$ cat config.mk
export PLATFORM = asap7
export DESIGN_NAME = z80_bus_sync_flat
export DESIGN_NICKNAME = d
export VERILOG_FILES = /design/src/rtl/z80_bus_sync_if.sv /design/src/rtl/z80_bus_sync.sv /design/src/flat_wrapper.sv
export SDC_FILE = /design/constraint.sdc
export NUM_CORES = 1
export LEC_CHECK = 0
export BUFFER_PORTS_ARGS = -buffer_cell BUFx3_ASAP7_75t_R
export CAP_MARGIN = 20
export CORE_UTILIZATION = 25
export CORNER = BC
export DETAILED_ROUTE_END_ITERATION = 12
export PLACE_DENSITY = 0.5
export SETUP_SLACK_MARGIN = 40.0
export SLEW_MARGIN = 20
export SYNTH_ARGS = -nofsm -noshare
export SYNTH_HDL_FRONTEND = slang
export SYNTH_SLANG_ARGS = --single-unit
$ cat constraint.sdc
# times in ps, capacitances in fF
create_clock -name clk -period 378 [get_ports clk]
set_input_delay 56.7 -clock clk [delete_from_list [all_inputs] [get_ports clk]]
set_output_delay 56.7 -clock clk [all_outputs]
set_load 1 [all_outputs]
$ cat src/rtl/z80_bus_sync_if.sv
// Z80 pin bundle and the qualified bus record presented to the decoder.
interface z80_bus_sync_if;
    logic [15:0] z80_a;
    logic [7:0]  z80_d_in;
    logic        z80_rd;
    logic        z80_wr;
    logic        z80_mreq;
    logic        z80_iorq;
    logic        z80_m1;
    logic [15:0] bus_a;
    logic [7:0]  bus_d;
    logic        bus_rd_n;
    logic        bus_wr_n;
    logic        bus_mreq_n;
    logic        bus_iorq_n;
    logic        bus_m1_n;
    logic        cyc_start;
    logic        cyc_end;
    logic [2:0]  cyc_kind;
    logic [7:0]  glitch_cnt;
    logic [7:0]  err_cnt;

    modport slave (
        input  z80_a, z80_d_in, z80_rd, z80_wr,
        input  z80_mreq, z80_iorq, z80_m1,
        output bus_a, bus_d, bus_rd_n, bus_wr_n,
        output bus_mreq_n, bus_iorq_n, bus_m1_n,
        output cyc_start, cyc_end, cyc_kind,
        output glitch_cnt, err_cnt
    );

    modport master (
        output z80_a, z80_d_in, z80_rd, z80_wr,
        output z80_mreq, z80_iorq, z80_m1,
        input  bus_a, bus_d, bus_rd_n, bus_wr_n,
        input  bus_mreq_n, bus_iorq_n, bus_m1_n,
        input  cyc_start, cyc_end, cyc_kind,
        input  glitch_cnt, err_cnt
    );
endinterface

$ cat src/rtl/z80_bus_sync.sv
// Z80 bus front end: strobe synchronisers, RD/WR glitch filter and
// one registered cycle record per Z80 read or write.
module z80_bus_sync #(
    parameter int SYNC_STAGES = 2,
    parameter int FILT        = 2
) (
    input logic           clk,
    input logic           rst,
    z80_bus_sync_if.slave zb
);

    typedef enum logic [1:0] {
        IDLE, QUAL, ACTIVE, RELEASE
    } state_t;

    localparam logic [2:0] FILT_M1 = 3'(FILT - 1);

    localparam logic [2:0] K_IDLE = 3'd0;
    localparam logic [2:0] K_M1   = 3'd1;
    localparam logic [2:0] K_MRD  = 3'd2;
    localparam logic [2:0] K_MWR  = 3'd3;
    localparam logic [2:0] K_IORD = 3'd4;
    localparam logic [2:0] K_IOWR = 3'd5;
    localparam logic [2:0] K_UNDF = 3'd7;

    state_t state, state_nx;

    // strobe vector order: {m1, iorq, mreq, wr, rd}, all active-low
    logic [4:0] pins;
    logic [SYNC_STAGES-1:0][4:0] sy;
    logic [4:0] strb;
    logic [15:0] a_s;
    logic [7:0]  d_s;
    logic act;

    logic [4:0]  sh;
    logic [15:0] sh_a;
    logic [7:0]  sh_d;
    logic [2:0]  qcnt, qcnt_nx;
    logic [2:0]  rcnt, rcnt_nx;

    logic latch, enter, leave, glitch;
    logic [4:0]  src;
    logic [15:0] src_a;
    logic [7:0]  src_d;
    logic        rd_l, wr_l, both;
    logic [2:0]  kind;

    assign pins = {zb.z80_m1, zb.z80_iorq, zb.z80_mreq,
                   zb.z80_wr, zb.z80_rd};
    assign strb = sy[SYNC_STAGES-1];
    assign act  = ~strb[0] | ~strb[1];

    always_ff @(posedge clk or posedge rst) begin
        if (rst) begin
            sy  <= '1;
            a_s <= '0;
            d_s <= '0;
        end else begin
            sy  <= {sy[SYNC_STAGES-2:0], pins};
            a_s <= zb.z80_a;
            d_s <= zb.z80_d_in;
        end
    end

    always_ff @(posedge clk or posedge rst) begin
        if (rst) begin
            state <= IDLE;
            qcnt  <= '0;
            rcnt  <= '0;
        end else begin
            state <= state_nx;
            qcnt  <= qcnt_nx;
            rcnt  <= rcnt_nx;
        end
    end

    always_comb begin
        state_nx = state;
        qcnt_nx  = qcnt;
        rcnt_nx  = rcnt;
        latch    = 1'b0;
        enter    = 1'b0;
        leave    = 1'b0;
        glitch   = 1'b0;
        unique case (state)
            IDLE: begin
                if (act) begin
                    latch   = 1'b1;
                    qcnt_nx = 3'd1;
                    if (FILT == 1) begin
                        enter    = 1'b1;
                        state_nx = ACTIVE;
                    end else begin
                        state_nx = QUAL;
                    end
                end
            end
            QUAL: begin
                if (act) begin
                    qcnt_nx = qcnt + 3'd1;
                    if (qcnt >= FILT_M1) begin
                        enter    = 1'b1;
                        state_nx = ACTIVE;
                    end
                end else begin
                    glitch   = 1'b1;
                    state_nx = IDLE;
                end
            end
            ACTIVE: begin
                if (!act) begin
                    leave    = 1'b1;
                    rcnt_nx  = 3'd1;
                    state_nx = RELEASE;
                end
            end
            RELEASE: begin
                // a re-assertion here is ringing on the old strobe
                if (act) begin
                    rcnt_nx = 3'd0;
                end else if (rcnt >= FILT_M1) begin
                    state_nx = IDLE;
                end else begin
                    rcnt_nx = rcnt + 3'd1;
                end
            end
            default: state_nx = IDLE;
        endcase
    end

    // With FILT = 1 the cycle is entered straight from IDLE,
    // before the shadow registers hold the sample.
    assign src   = (state == IDLE) ? strb : sh;
    assign src_a = (state == IDLE) ? a_s  : sh_a;
    assign src_d = (state == IDLE) ? d_s  : sh_d;

    assign wr_l = ~src[1];
    assign both = ~src[0] & wr_l;
    assign rd_l = ~src[0] & ~wr_l;

    always_comb begin
        kind = K_UNDF;
        if (!src[2]) begin
            if (!src[4] && rd_l) kind = K_M1;
            else if (rd_l)       kind = K_MRD;
            else                 kind = K_MWR;
        end else if (!src[3]) begin
            kind = rd_l ? K_IORD : K_IOWR;
        end
    end

    always_ff @(posedge clk or posedge rst) begin
        if (rst) begin
            sh            <= '1;
            sh_a          <= '0;
            sh_d          <= '0;
            zb.bus_a      <= '0;
            zb.bus_d      <= '0;
            zb.bus_rd_n   <= 1'b1;
            zb.bus_wr_n   <= 1'b1;
            zb.bus_mreq_n <= 1'b1;
            zb.bus_iorq_n <= 1'b1;
            zb.bus_m1_n   <= 1'b1;
            zb.cyc_start  <= 1'b0;
            zb.cyc_end    <= 1'b0;
            zb.cyc_kind   <= K_IDLE;
            zb.glitch_cnt <= '0;
            zb.err_cnt    <= '0;
        end else begin
            zb.cyc_start <= 1'b0;
            zb.cyc_end   <= 1'b0;
            if (latch) begin
                sh   <= strb;
                sh_a <= a_s;
                sh_d <= d_s;
            end
            if (enter) begin
                zb.bus_a      <= src_a;
                if (wr_l) zb.bus_d <= src_d;
                zb.bus_rd_n   <= ~rd_l;
                zb.bus_wr_n   <= src[1];
                zb.bus_mreq_n <= src[2];
                zb.bus_iorq_n <= src[3];
                zb.bus_m1_n   <= src[4];
                zb.cyc_kind   <= kind;
                zb.cyc_start  <= 1'b1;
                if (both && zb.err_cnt != 8'hff)
                    zb.err_cnt <= zb.err_cnt + 8'd1;
            end
            if (leave) begin
                zb.bus_rd_n   <= 1'b1;
                zb.bus_wr_n   <= 1'b1;
                zb.bus_mreq_n <= 1'b1;
                zb.bus_iorq_n <= 1'b1;
                zb.bus_m1_n   <= 1'b1;
                zb.cyc_kind   <= K_IDLE;
                zb.cyc_end    <= 1'b1;
            end
            if (glitch && zb.glitch_cnt != 8'hff)
                zb.glitch_cnt <= zb.glitch_cnt + 8'd1;
        end
    end

endmodule

$ cat src/flat_wrapper.sv
// flat-port wrapper written by rule: the top's interface ports become plain ports
module z80_bus_sync_flat 
#(
    parameter int SYNC_STAGES = 2,
    parameter int FILT        = 2
)
  (clk, rst, zb_z80_a, zb_z80_d_in, zb_z80_rd, zb_z80_wr, zb_z80_mreq, zb_z80_iorq, zb_z80_m1, zb_bus_a, zb_bus_d, zb_bus_rd_n, zb_bus_wr_n, zb_bus_mreq_n, zb_bus_iorq_n, zb_bus_m1_n, zb_cyc_start, zb_cyc_end, zb_cyc_kind, zb_glitch_cnt, zb_err_cnt);
  z80_bus_sync_if zb_i ();
  input logic clk;
  input logic rst;
  input wire logic [$bits(zb_i.z80_a)-1:0] zb_z80_a;
  input wire logic [$bits(zb_i.z80_d_in)-1:0] zb_z80_d_in;
  input wire logic [$bits(zb_i.z80_rd)-1:0] zb_z80_rd;
  input wire logic [$bits(zb_i.z80_wr)-1:0] zb_z80_wr;
  input wire logic [$bits(zb_i.z80_mreq)-1:0] zb_z80_mreq;
  input wire logic [$bits(zb_i.z80_iorq)-1:0] zb_z80_iorq;
  input wire logic [$bits(zb_i.z80_m1)-1:0] zb_z80_m1;
  output wire logic [$bits(zb_i.bus_a)-1:0] zb_bus_a;
  output wire logic [$bits(zb_i.bus_d)-1:0] zb_bus_d;
  output wire logic [$bits(zb_i.bus_rd_n)-1:0] zb_bus_rd_n;
  output wire logic [$bits(zb_i.bus_wr_n)-1:0] zb_bus_wr_n;
  output wire logic [$bits(zb_i.bus_mreq_n)-1:0] zb_bus_mreq_n;
  output wire logic [$bits(zb_i.bus_iorq_n)-1:0] zb_bus_iorq_n;
  output wire logic [$bits(zb_i.bus_m1_n)-1:0] zb_bus_m1_n;
  output wire logic [$bits(zb_i.cyc_start)-1:0] zb_cyc_start;
  output wire logic [$bits(zb_i.cyc_end)-1:0] zb_cyc_end;
  output wire logic [$bits(zb_i.cyc_kind)-1:0] zb_cyc_kind;
  output wire logic [$bits(zb_i.glitch_cnt)-1:0] zb_glitch_cnt;
  output wire logic [$bits(zb_i.err_cnt)-1:0] zb_err_cnt;
  assign zb_i.z80_a = zb_z80_a;
  assign zb_i.z80_d_in = zb_z80_d_in;
  assign zb_i.z80_rd = zb_z80_rd;
  assign zb_i.z80_wr = zb_z80_wr;
  assign zb_i.z80_mreq = zb_z80_mreq;
  assign zb_i.z80_iorq = zb_z80_iorq;
  assign zb_i.z80_m1 = zb_z80_m1;
  assign zb_bus_a = zb_i.bus_a;
  assign zb_bus_d = zb_i.bus_d;
  assign zb_bus_rd_n = zb_i.bus_rd_n;
  assign zb_bus_wr_n = zb_i.bus_wr_n;
  assign zb_bus_mreq_n = zb_i.bus_mreq_n;
  assign zb_bus_iorq_n = zb_i.bus_iorq_n;
  assign zb_bus_m1_n = zb_i.bus_m1_n;
  assign zb_cyc_start = zb_i.cyc_start;
  assign zb_cyc_end = zb_i.cyc_end;
  assign zb_cyc_kind = zb_i.cyc_kind;
  assign zb_glitch_cnt = zb_i.glitch_cnt;
  assign zb_err_cnt = zb_i.err_cnt;
  z80_bus_sync #(.SYNC_STAGES(SYNC_STAGES), .FILT(FILT)) u_core (.clk(clk), .rst(rst), .zb(zb_i));
endmodule
==> impl_metrics.tcl, run 1 <==
set metrics [dict create \
    fmax_mhz 3670 \
    yosysSeqAreaShare_pct 60.8 \
    grt_pass1_vias 4544 \
    r2r-end "u_core.zb.bus_a[10]$_DFFE_PP0P_" \
    crit_type "flop to flop" \
    ant_nets 0 \
    syn_inst 450 \
    hp-class "input port to flop" \
    grt_util_all_layers_pct 5.17 \
    outcome "complete, no violations" \
    vias 4885 \
    htreeDepth 4 \
    critPathArrivalTime_ps 318 \
    num_antenna_cells 0 \
    avgSynthCellArea_sq_um 0.168 \
    m3_usage_pct 9.58 \
    drc 0 \
    cts_sinks 121 \
    r2r_cells 4 \
    wl_um 1500 \
    cts_tree "done" \
    drv_slew 0 \
    yosys_warnings 1 \
    start_util_pct 25.2 \
    die_y_um 19.4 \
    min_period_ps 272 \
    fin_skew_ps 3.57 \
    startpoint "u_core.state[1]$_DFFE_PP0P_" \
    wl_per_cell_um 1.82 \
    synth_top_area_share_pct 60.8 \
    clk_latency_ps 62 \
    m4RoutedLength_um 113 \
    r2r_start "u_core.state[1]$_DFFE_PP0P_" \
    grtUsagem2_pct 12.4 \
    ios 81 \
    area_delta_synth_final_pct 30.0 \
    r2r_slack_ps 106 \
    nets 718 \
    core_area_sq_um 300 \
    cts_buffer_depth 2 \
    irDropWorstVdd_mv 4.65 \
    drv_cap 0 \
    num_rows 64 \
    crit_fanout 22 \
    yosys.area.top_type "DFFASRHQNx1" \
    dp_hpwl_um 1050 \
    drt_iter0_markers 97 \
    root_buffer "BUFx4" \
    regArea_sq_um 45.9 \
    wl_m2_um 632 \
    finalSetupTns_ps 0 \
    worst_pin_slew_ps 141 \
    cts-buffers-inserted 17 \
    grt_util_m4_pct 2.02 \
    placed_area_sq_um 90.3 \
    globalplace.congestion 0.532 \
    postCtsSetupBuffers 0 \
    p_leak_nw 45.8 \
    ys_types 32 \
    ys_ff_latch 121 \
    grt_busiest_layer "M2" \
    power_density_nw_per_um2 20300 \
    grt_pass1_wl_um 2410 \
    rsz0062_at_grt "no" \
    final_area_sq_um 98.0 \
    hold_viol_final 0 \
    dr.pass1.iters 3 \
    placement.io_buffers 80 \
    clkSlewWorstSetupHoldPaths_ps 12 \
    post_route_cells_drive_above_1_share_pct 31.9 \
    gr-total-overflow 0 \
    critPathCaptureType "flop" \
    endpoint "u_core.zb.bus_a[10]$_DFFE_PP0P_" \
    period_share_pct 72.1 \
    syn_area_sq_um 75.4 \
    crit_required_ps 424 \
    fill_cells 1419 \
    multiInputGateArea_sq_um 24.4 \
    setup_viol_count_final 0 \
    synthTopCellsByArea "DFFASRHQNx1 61%, AOI21x1 7.7%, AND2x2 3.9%" \
    die_w_um 19.4 \
    route.m3.wl_um 713 \
    layout_common_cells "121 x DFFASRHQNx1, 121 x TIEHIx1, 87 x BUFx3" \
    avgViaCountPerCell 5.90 \
    grt_max_degree 45 \
    start_kind "flop" \
    max_slew_margin_pct 55.8 \
    die-area_sq_um 375 \
]
[repair_timing]
action | 4_1_cts | 5_1_grt
hold endpoints to repair | 29 | 7
gates resized for setup | 0 | 0
hold buffers | 29 | 7
[routing by layer]
metal / share of wire, % / up-vias
M1: - / 1841
M2: 42 / 2774
M3: 47 / 221
M4: 7.5 / 49
M5: 2.9 / 0
M6: 0 / 0
M7: 0 / -
[worst max-delay path, stage by stage (launching register included)]
cell and delay, ps:
DFFASRHQNx1 88, INVx1 46, OR4x1 61, BUFx3 41, AOI21x1 14
[cell usage after synthesis, drive strengths merged]
cell         n
DFFASRHQN  121
INV         69
AOI21       50
AND2        34
BUF         26
AND3        20
AND5        18
AO21        15
NAND2       15
OA21        15
NOR2        14
OR4         11
OR3         10
XNOR2        9
OR5          6
OA211        3
OAI21        3
OR2          3
AO32         2
AND4         1
AO221        1
NAND3        1
OA22         1
OAI22        1
TIEHI        1
[worst min path at each step]
stage | start | end | depth (start not counted)
after floorplan | u_core.sy[0]$_DFF_PP1_ | u_core.strb[0]$_DFF_PP1_ | 1
after global placement | u_core.sy[4]$_DFF_PP1_ | u_core.strb[4]$_DFF_PP1_ | 1
after detailed placement | u_core.sy[4]$_DFF_PP1_ | u_core.strb[4]$_DFF_PP1_ | 1
after CTS | zb_z80_a[6] | u_core.a_s[6]$_DFF_PP0_ | 2
after global routing | zb_z80_a[14] | u_core.a_s[14]$_DFF_PP0_ | 2
final | zb_z80_a[14] | u_core.a_s[14]$_DFF_PP0_ | 2
[registers in the layout (all words and copies together), names as in the netlist, 2 cells and up]
signal / count
u_core.zb.err_cnt: 8
u_core.qcnt: 3
u_core.zb.glitch_cnt: 8
u_core.strb: 5
u_core.d_s: 8
u_core.sh_d: 8
u_core.sy: 5
u_core.sh_a: 16
u_core.rcnt: 3
u_core.zb.bus_d: 8
u_core.sh: 5
u_core.a_s: 16
u_core.zb.bus_a: 16
u_core.state: 2
u_core.zb.cyc_kind: 3
[report_power, final]
part           total, mW  leakage [nW]  switching, mW  internal (mW)
clock network      0.526          4.48          0.234          0.293
logic              0.666          27.0          0.331          0.335
registers          0.797          14.3          0.133          0.664
total               1.99          45.8          0.697           1.29
[layout make-up]
type	count	area share, %
inverter	69	3.12
tie	121	5.40
clock inverter	14	1.58
multi-input combinational	233	24.9
clock buffer	18	3.67
tap	128	3.81
sequential	121	46.8
timing repair buffer	124	10.8
[per-stage QoR]
stage                     cells  setup slack, ps  utilization [%]  hold slack, ps  power (mW)
after global placement      759              107             30.0            31.6        1.47
after CTS                   821              103             32.6            1.46        2.01
after floorplan             570              150                -            30.8        1.30
after global routing        828             90.1             32.7           0.824        2.07
final                       828              106             32.7            4.52        1.99
after detailed placement    760              105             30.1            31.5        1.47
[cell families after synthesis]
group / count (synthesis) / synth area share [%]
buf+inv: 95 / 6.79
compound gates: 91 / 13.3
other cells: 1 / 0.0580
xor+xnor: 9 / 2.01
flops: 121 / 60.8
simple gates: 133 / 17.0
(Power assumes the default switching activity.)
==> run 2: changes to the inputs <==
==> constraint.sdc (replaced) <==
# times in ps, capacitances in fF
create_clock -name clk -period 250 [get_ports clk]
set_input_delay 37.5 -clock clk [delete_from_list [all_inputs] [get_ports clk]]
set_output_delay 37.5 -clock clk [all_outputs]
set_load 1 [all_outputs]
==> impl_metrics.tcl, run 2 (same netlist as run 1, synthesis figures left out) <==
set metrics [dict create \
    dp_hpwl_um 1050 \
    die_y_um 19.4 \
    rsz0062_at_grt "yes" \
    cts_tree "done" \
    drv_cap 0 \
    p_leak_nw 48.8 \
    start_util_pct 25.2 \
    min_period_ps 208 \
    crit_fanout 17 \
    start_kind "flop" \
    reg_top3 "u_core.a_s: 16 flops, u_core.sh_a: 16 flops, u_core.zb.bus_a: 16 flops" \
    die-area_sq_um 375 \
    cts_buffer_depth 2 \
    multiInputGateArea_sq_um 24.4 \
    placement.io_buffers 80 \
    dr.pass1.iters 4 \
    worst_pin_slew_ps 90.5 \
    regArea_sq_um 45.9 \
    route.m3.wl_um 728 \
    clk_latency_ps 62 \
    hp-class "input port to async pin" \
    wl_per_cell_um 1.68 \
    final_util_pct 34.1 \
    fill_cells 1463 \
    area_delta_synth_final_pct 35.5 \
    avgViaCountPerCell 5.67 \
    fin_skew_ps 4.19 \
    globalplace.congestion 0.538 \
    max_slew_margin_pct 71.7 \
    gr-total-overflow 0 \
    drv_slew 0 \
    period_share_pct 83.2 \
    m4RoutedLength_um 108 \
    irDropWorstVdd_mv 6.52 \
    outcome "complete, no violations" \
    cts-buffers-inserted 17 \
    r2r_slack_ps 42 \
    die_w_um 19.4 \
    layout_common_cells "121 x DFFASRHQNx1, 121 x TIEHIx1, 95 x BUFx3" \
    grt_pass1_wl_um 2440 \
    fmax_mhz 4810 \
    grt_max_degree 38 \
    vias 5037 \
    grt_util_all_layers_pct 5.22 \
    drc 0 \
    setup_viol_count_final 0 \
    htreeDepth 4 \
    nets 779 \
    critPathCaptureType "flop" \
    ios 81 \
    drt_iter0_markers 142 \
    crit_required_ps 297 \
    wl_um 1490 \
    power_density_nw_per_um2 29600 \
    crit_type "flop to flop" \
    cts_sinks 121 \
    clkSlewWorstSetupHoldPaths_ps 12 \
    num_rows 64 \
    grt_pass1_vias 4821 \
    hold_viol_final 0 \
    root_buffer "BUFx4" \
    post_route_cells_drive_above_1_share_pct 37.5 \
    finalSetupTns_ps 0 \
    critPathArrivalTime_ps 255 \
    num_antenna_cells 0 \
    core_area_sq_um 300 \
    ant_nets 0 \
    wl_m2_um 617 \
]
[run 2: through the flow]
step,instances,power (mW),cell area (sq um),setup WS [ps],hold slack (ps)
2_1_floorplan,570,1.96,80.7,41.4,27.5
3_5_place_dp,769,2.24,90.9,44.0,31.5
3_3_place_gp,769,2.24,90.9,45.8,31.2
4_1_cts,889,3.05,102,41.2,1.78
5_1_grt,889,3.15,102,35.5,1.62
6_report,889,3.02,102,41.9,2.28
[run 2: report_power, final]
group,switching (mW),leakage (nW),internal [mW]
sequential,0.186,14.3,1.00
clock,0.341,4.34,0.441
combinational,0.518,30.1,0.534
[run 2: final cells by class]
| class | instances | share of cell area, % |
|---|---|---|
| Tap cell | 128 | 3.65 |
| Clock inverter | 13 | 1.13 |
| Timing Repair Buffer | 185 | 14.7 |
| Clock buffer | 19 | 3.60 |
| Inverter | 69 | 3.00 |
| Tie cell | 121 | 5.18 |
| Multi-Input combinational cell | 233 | 23.9 |
| Sequential cell | 121 | 44.9 |
[run 2: worst paths after layout]
check                                                 start                                to  cells after the start
worst min-delay path                                    rst        u_core.sh_a[0]$_DFFE_PP0P_                      3
worst max register to register  u_core.state[0]$_DFFE_PP0P_    u_core.zb.bus_d[3]$_DFFE_PP0P_                      4
worst min register to register       u_core.sy[4]$_DFF_PP1_          u_core.strb[4]$_DFF_PP1_                      1
max in group asynchronous                               rst  u_core.zb.bus_mreq_n$_DFFE_PP1P_                      4
min in group clk                                zb_z80_a[8]           u_core.a_s[8]$_DFF_PP0_                      4
worst max-delay path            u_core.state[0]$_DFFE_PP0P_    u_core.zb.bus_d[3]$_DFFE_PP0P_                      4
[run 2: repair_timing]
item | 4_1_cts | 5_1_grt
endpoints found under the hold margin | 47 | 0
setup buffers | 0 | 0
endpoints found under the setup margin | 0 | 21
hold buffers | 88 | 0
resized for setup | 0 | 1
[run 2: layer usage]
layer | share of wire, % | track usage (%)
M3 | 49 | 10.0
M7 | 0 | 0
M6 | 0 | 0
M2 | 41 | 12.2
M5 | 2.5 | 1.19
M4 | 7.2 | 2.25
[run 2: critical path: stages, from the launching register on]
cell and delay, ps:
DFFASRHQNx1 57, BUFx3 29, INVx1 21, AND5x2 51, OA21x2 25
==> run 3: changes to the inputs <==
--- a/config.mk
+++ b/config.mk
@@ -10,7 +10,7 @@
 export CORE_UTILIZATION = 25
 export CORNER = BC
 export DETAILED_ROUTE_END_ITERATION = 12
-export PLACE_DENSITY = 0.5
+export PLACE_DENSITY = 0.48
 export SETUP_SLACK_MARGIN = 40.0
 export SLEW_MARGIN = 20
 export SYNTH_ARGS = -nofsm -noshare
==> constraint.sdc (replaced) <==
# times in ps, capacitances in fF
create_clock -name clk -period 200 [get_ports clk]
set_input_delay 30 -clock clk [delete_from_list [all_inputs] [get_ports clk]]
set_output_delay 30 -clock clk [all_outputs]
set_load 1 [all_outputs]
==> impl_metrics.tcl, run 3 (same netlist as run 1, synthesis figures left out) <==
set metrics [dict create \
    outcome "complete, no violations" \
    power_mw 4.48 \
    cts_tree "done" \
    max_slew_margin_pct 70.3 \
    cts_buffer_depth 2 \
    post_route_cells_drive_above_1_share_pct 48.4 \
    hold_viol_final 0 \
    crit_required_ps 246 \
    area_delta_synth_final_pct 55.9 \
    p_leak_nw 66.0 \
    dp_hpwl_um 1110 \
    die_y_um 19.4 \
    root_buffer "BUFx4" \
    avgViaCountPerCell 5.76 \
    crit_fanout 8 \
    p_seq_share_pct 32.4 \
    cts_sinks 121 \
    drt_iter0_markers 69 \
    placement.io_buffers 80 \
    die_w_um 19.4 \
    dr.pass1.iters 4 \
    drv_cap 0 \
    htreeDepth 4 \
    grt_util_all_layers_pct 6.12 \
    start_util_pct 25.2 \
    num_rows 64 \
    start_kind "flop" \
    reg_top3 "u_core.a_s: 16 flops, u_core.sh_a: 16 flops, u_core.zb.bus_a: 16 flops" \
    dp_slack_ps 12.1 \
    hp-class "input port to async pin" \
    setup_viol_count_final 0 \
    final_area_sq_um 118 \
    layout_commonest_cell "BUFx3" \
    grt_max_degree 39 \
    min_period_ps 179 \
    clkSlewWorstSetupHoldPaths_ps 11 \
    power_frac_comb_pct 42.7 \
    wl_um 1820 \
    globalplace.congestion 0.533 \
    p_switching_mw 1.45 \
    grt_util_m4_pct 2.17 \
    critPathArrivalTime_ps 225 \
    layout_common_cells "166 x BUFx3, 121 x DFFASRHQNx1, 121 x TIEHIx1" \
    drv_slew 0 \
    finalSetupTns_ps 0 \
    power_density_nw_per_um2 38100 \
    ant_nets 0 \
    vias 5844 \
    ios 81 \
    cts-buffers-inserted 17 \
    worst_pin_slew_ps 95.1 \
    clk_latency_ps 63 \
    num_antenna_cells 0 \
    fmax_mhz 5600 \
    grt_pass1_wl_um 2850 \
    clkPwrFrac_pct 24.9 \
    grtUsagem2_pct 13.6 \
    crit_type "flop to flop" \
    die-area_sq_um 375 \
    rsz0062_at_grt "yes" \
    wl_per_cell_um 1.80 \
    p_sw_share_pct 32.3 \
    nets 905 \
    finalWorstSetupSlack_ps 21.5 \
    gr-total-overflow 0 \
    placed_area_sq_um 92.0 \
    fin_skew_ps 3.49 \
    drc 0 \
    core_area_sq_um 300 \
    worst_hold_slack_ps 0.771 \
    m3_usage_pct 12.4 \
    critPathCaptureType "flop" \
    grt_pass1_vias 5627 \
    irDropWorstVdd_mv 8.53 \
    p_int_mw 3.03 \
    grt_busiest_layer "M2" \
    period_share_pct 89.3 \
]
-- run 3: changes by cell type in the layout (fill, tap and decap cells not counted), sizes merged --
| cell | change |
|---|---|
| AND5 | +2 |
| BUF | +130 |
| INV | -6 |
-- run 3: what timing repair did --
item,in CTS,in global routing
hold endpoints to repair,51,12
pin swaps,17,8
gates resized for setup,61,9
gates cloned,10,1
setup buffers,60,22
hold buffers,102,12
setup endpoints to repair,112,130
-- run 3: final cells by class --
| class | count | area (sq um) |
|---|---|---|
| flip-flops and latches | 121 | 45.9 |
| clock buffers | 25 | 5.00 |
| multi-input cells | 235 | 26.0 |
| well taps | 128 | 3.73 |
| repair buffers | 309 | 27.8 |
| clock inverters | 7 | 0.612 |
| inverters | 69 | 3.22 |
| tie cells | 121 | 5.29 |
| fillers | 1425 | 182 |
-- run 3: power groups by stage --
stage | combinational (mW) | clock, mW | sequential [mW]
6_report | 1.91 | 1.11 | 1.45
5_1_grt | 2.00 | 1.16 | 1.47
4_1_cts | 1.78 | 1.13 | 1.45
3_5_place_dp | 1.38 | 0 | 1.49
3_3_place_gp | 1.36 | 0 | 1.49
2_1_floorplan | 1.03 | 0 | 1.46
-- run 3: metrics by stage --
step / util, % / instances
2_1_floorplan: - / 570
3_3_place_gp: 30.7 / 776
3_5_place_dp: 30.7 / 776
4_1_cts: 38.1 / 980
5_1_grt: 39.2 / 1015
6_report: 39.2 / 1015
-- run 3: path summary, 6_finish.rpt --
path,from,endpoint,slack [ps],cells after the start
worst max-delay path,u_core.state[1]$_DFFE_PP0P_,u_core.zb.err_cnt[3]$_DFFE_PP0P_,21,4
worst min-delay path,rst,u_core.zb.bus_a[12]$_DFFE_PP0P_,0.8,4
worst max register to register,u_core.state[1]$_DFFE_PP0P_,u_core.zb.err_cnt[3]$_DFFE_PP0P_,21,4
worst min register to register,u_core.sy[0]$_DFF_PP1_,u_core.strb[0]$_DFF_PP1_,31,1
max in group asynchronous,rst,u_core.sh[0]$_DFFE_PP1P_,119,5
min in group clk,zb_z80_d_in[5],u_core.d_s[5]$_DFF_PP0_,2,4
-- run 3: routing by layer --
layer / wire [um] / part of all wire [%]
M2: 725 / 40
M3: 912 / 50
M4: 143 / 7.8
M5: 42 / 2.3
M6: 0 / 0
M7: 0 / 0
-- run 3: worst max-delay path, cell delays in order, from the launching register on --
cell and delay [ps]:
DFFASRHQNx1 53, INVx1 16, OR5x2 46, OR5x1 37, XNOR2x1 10
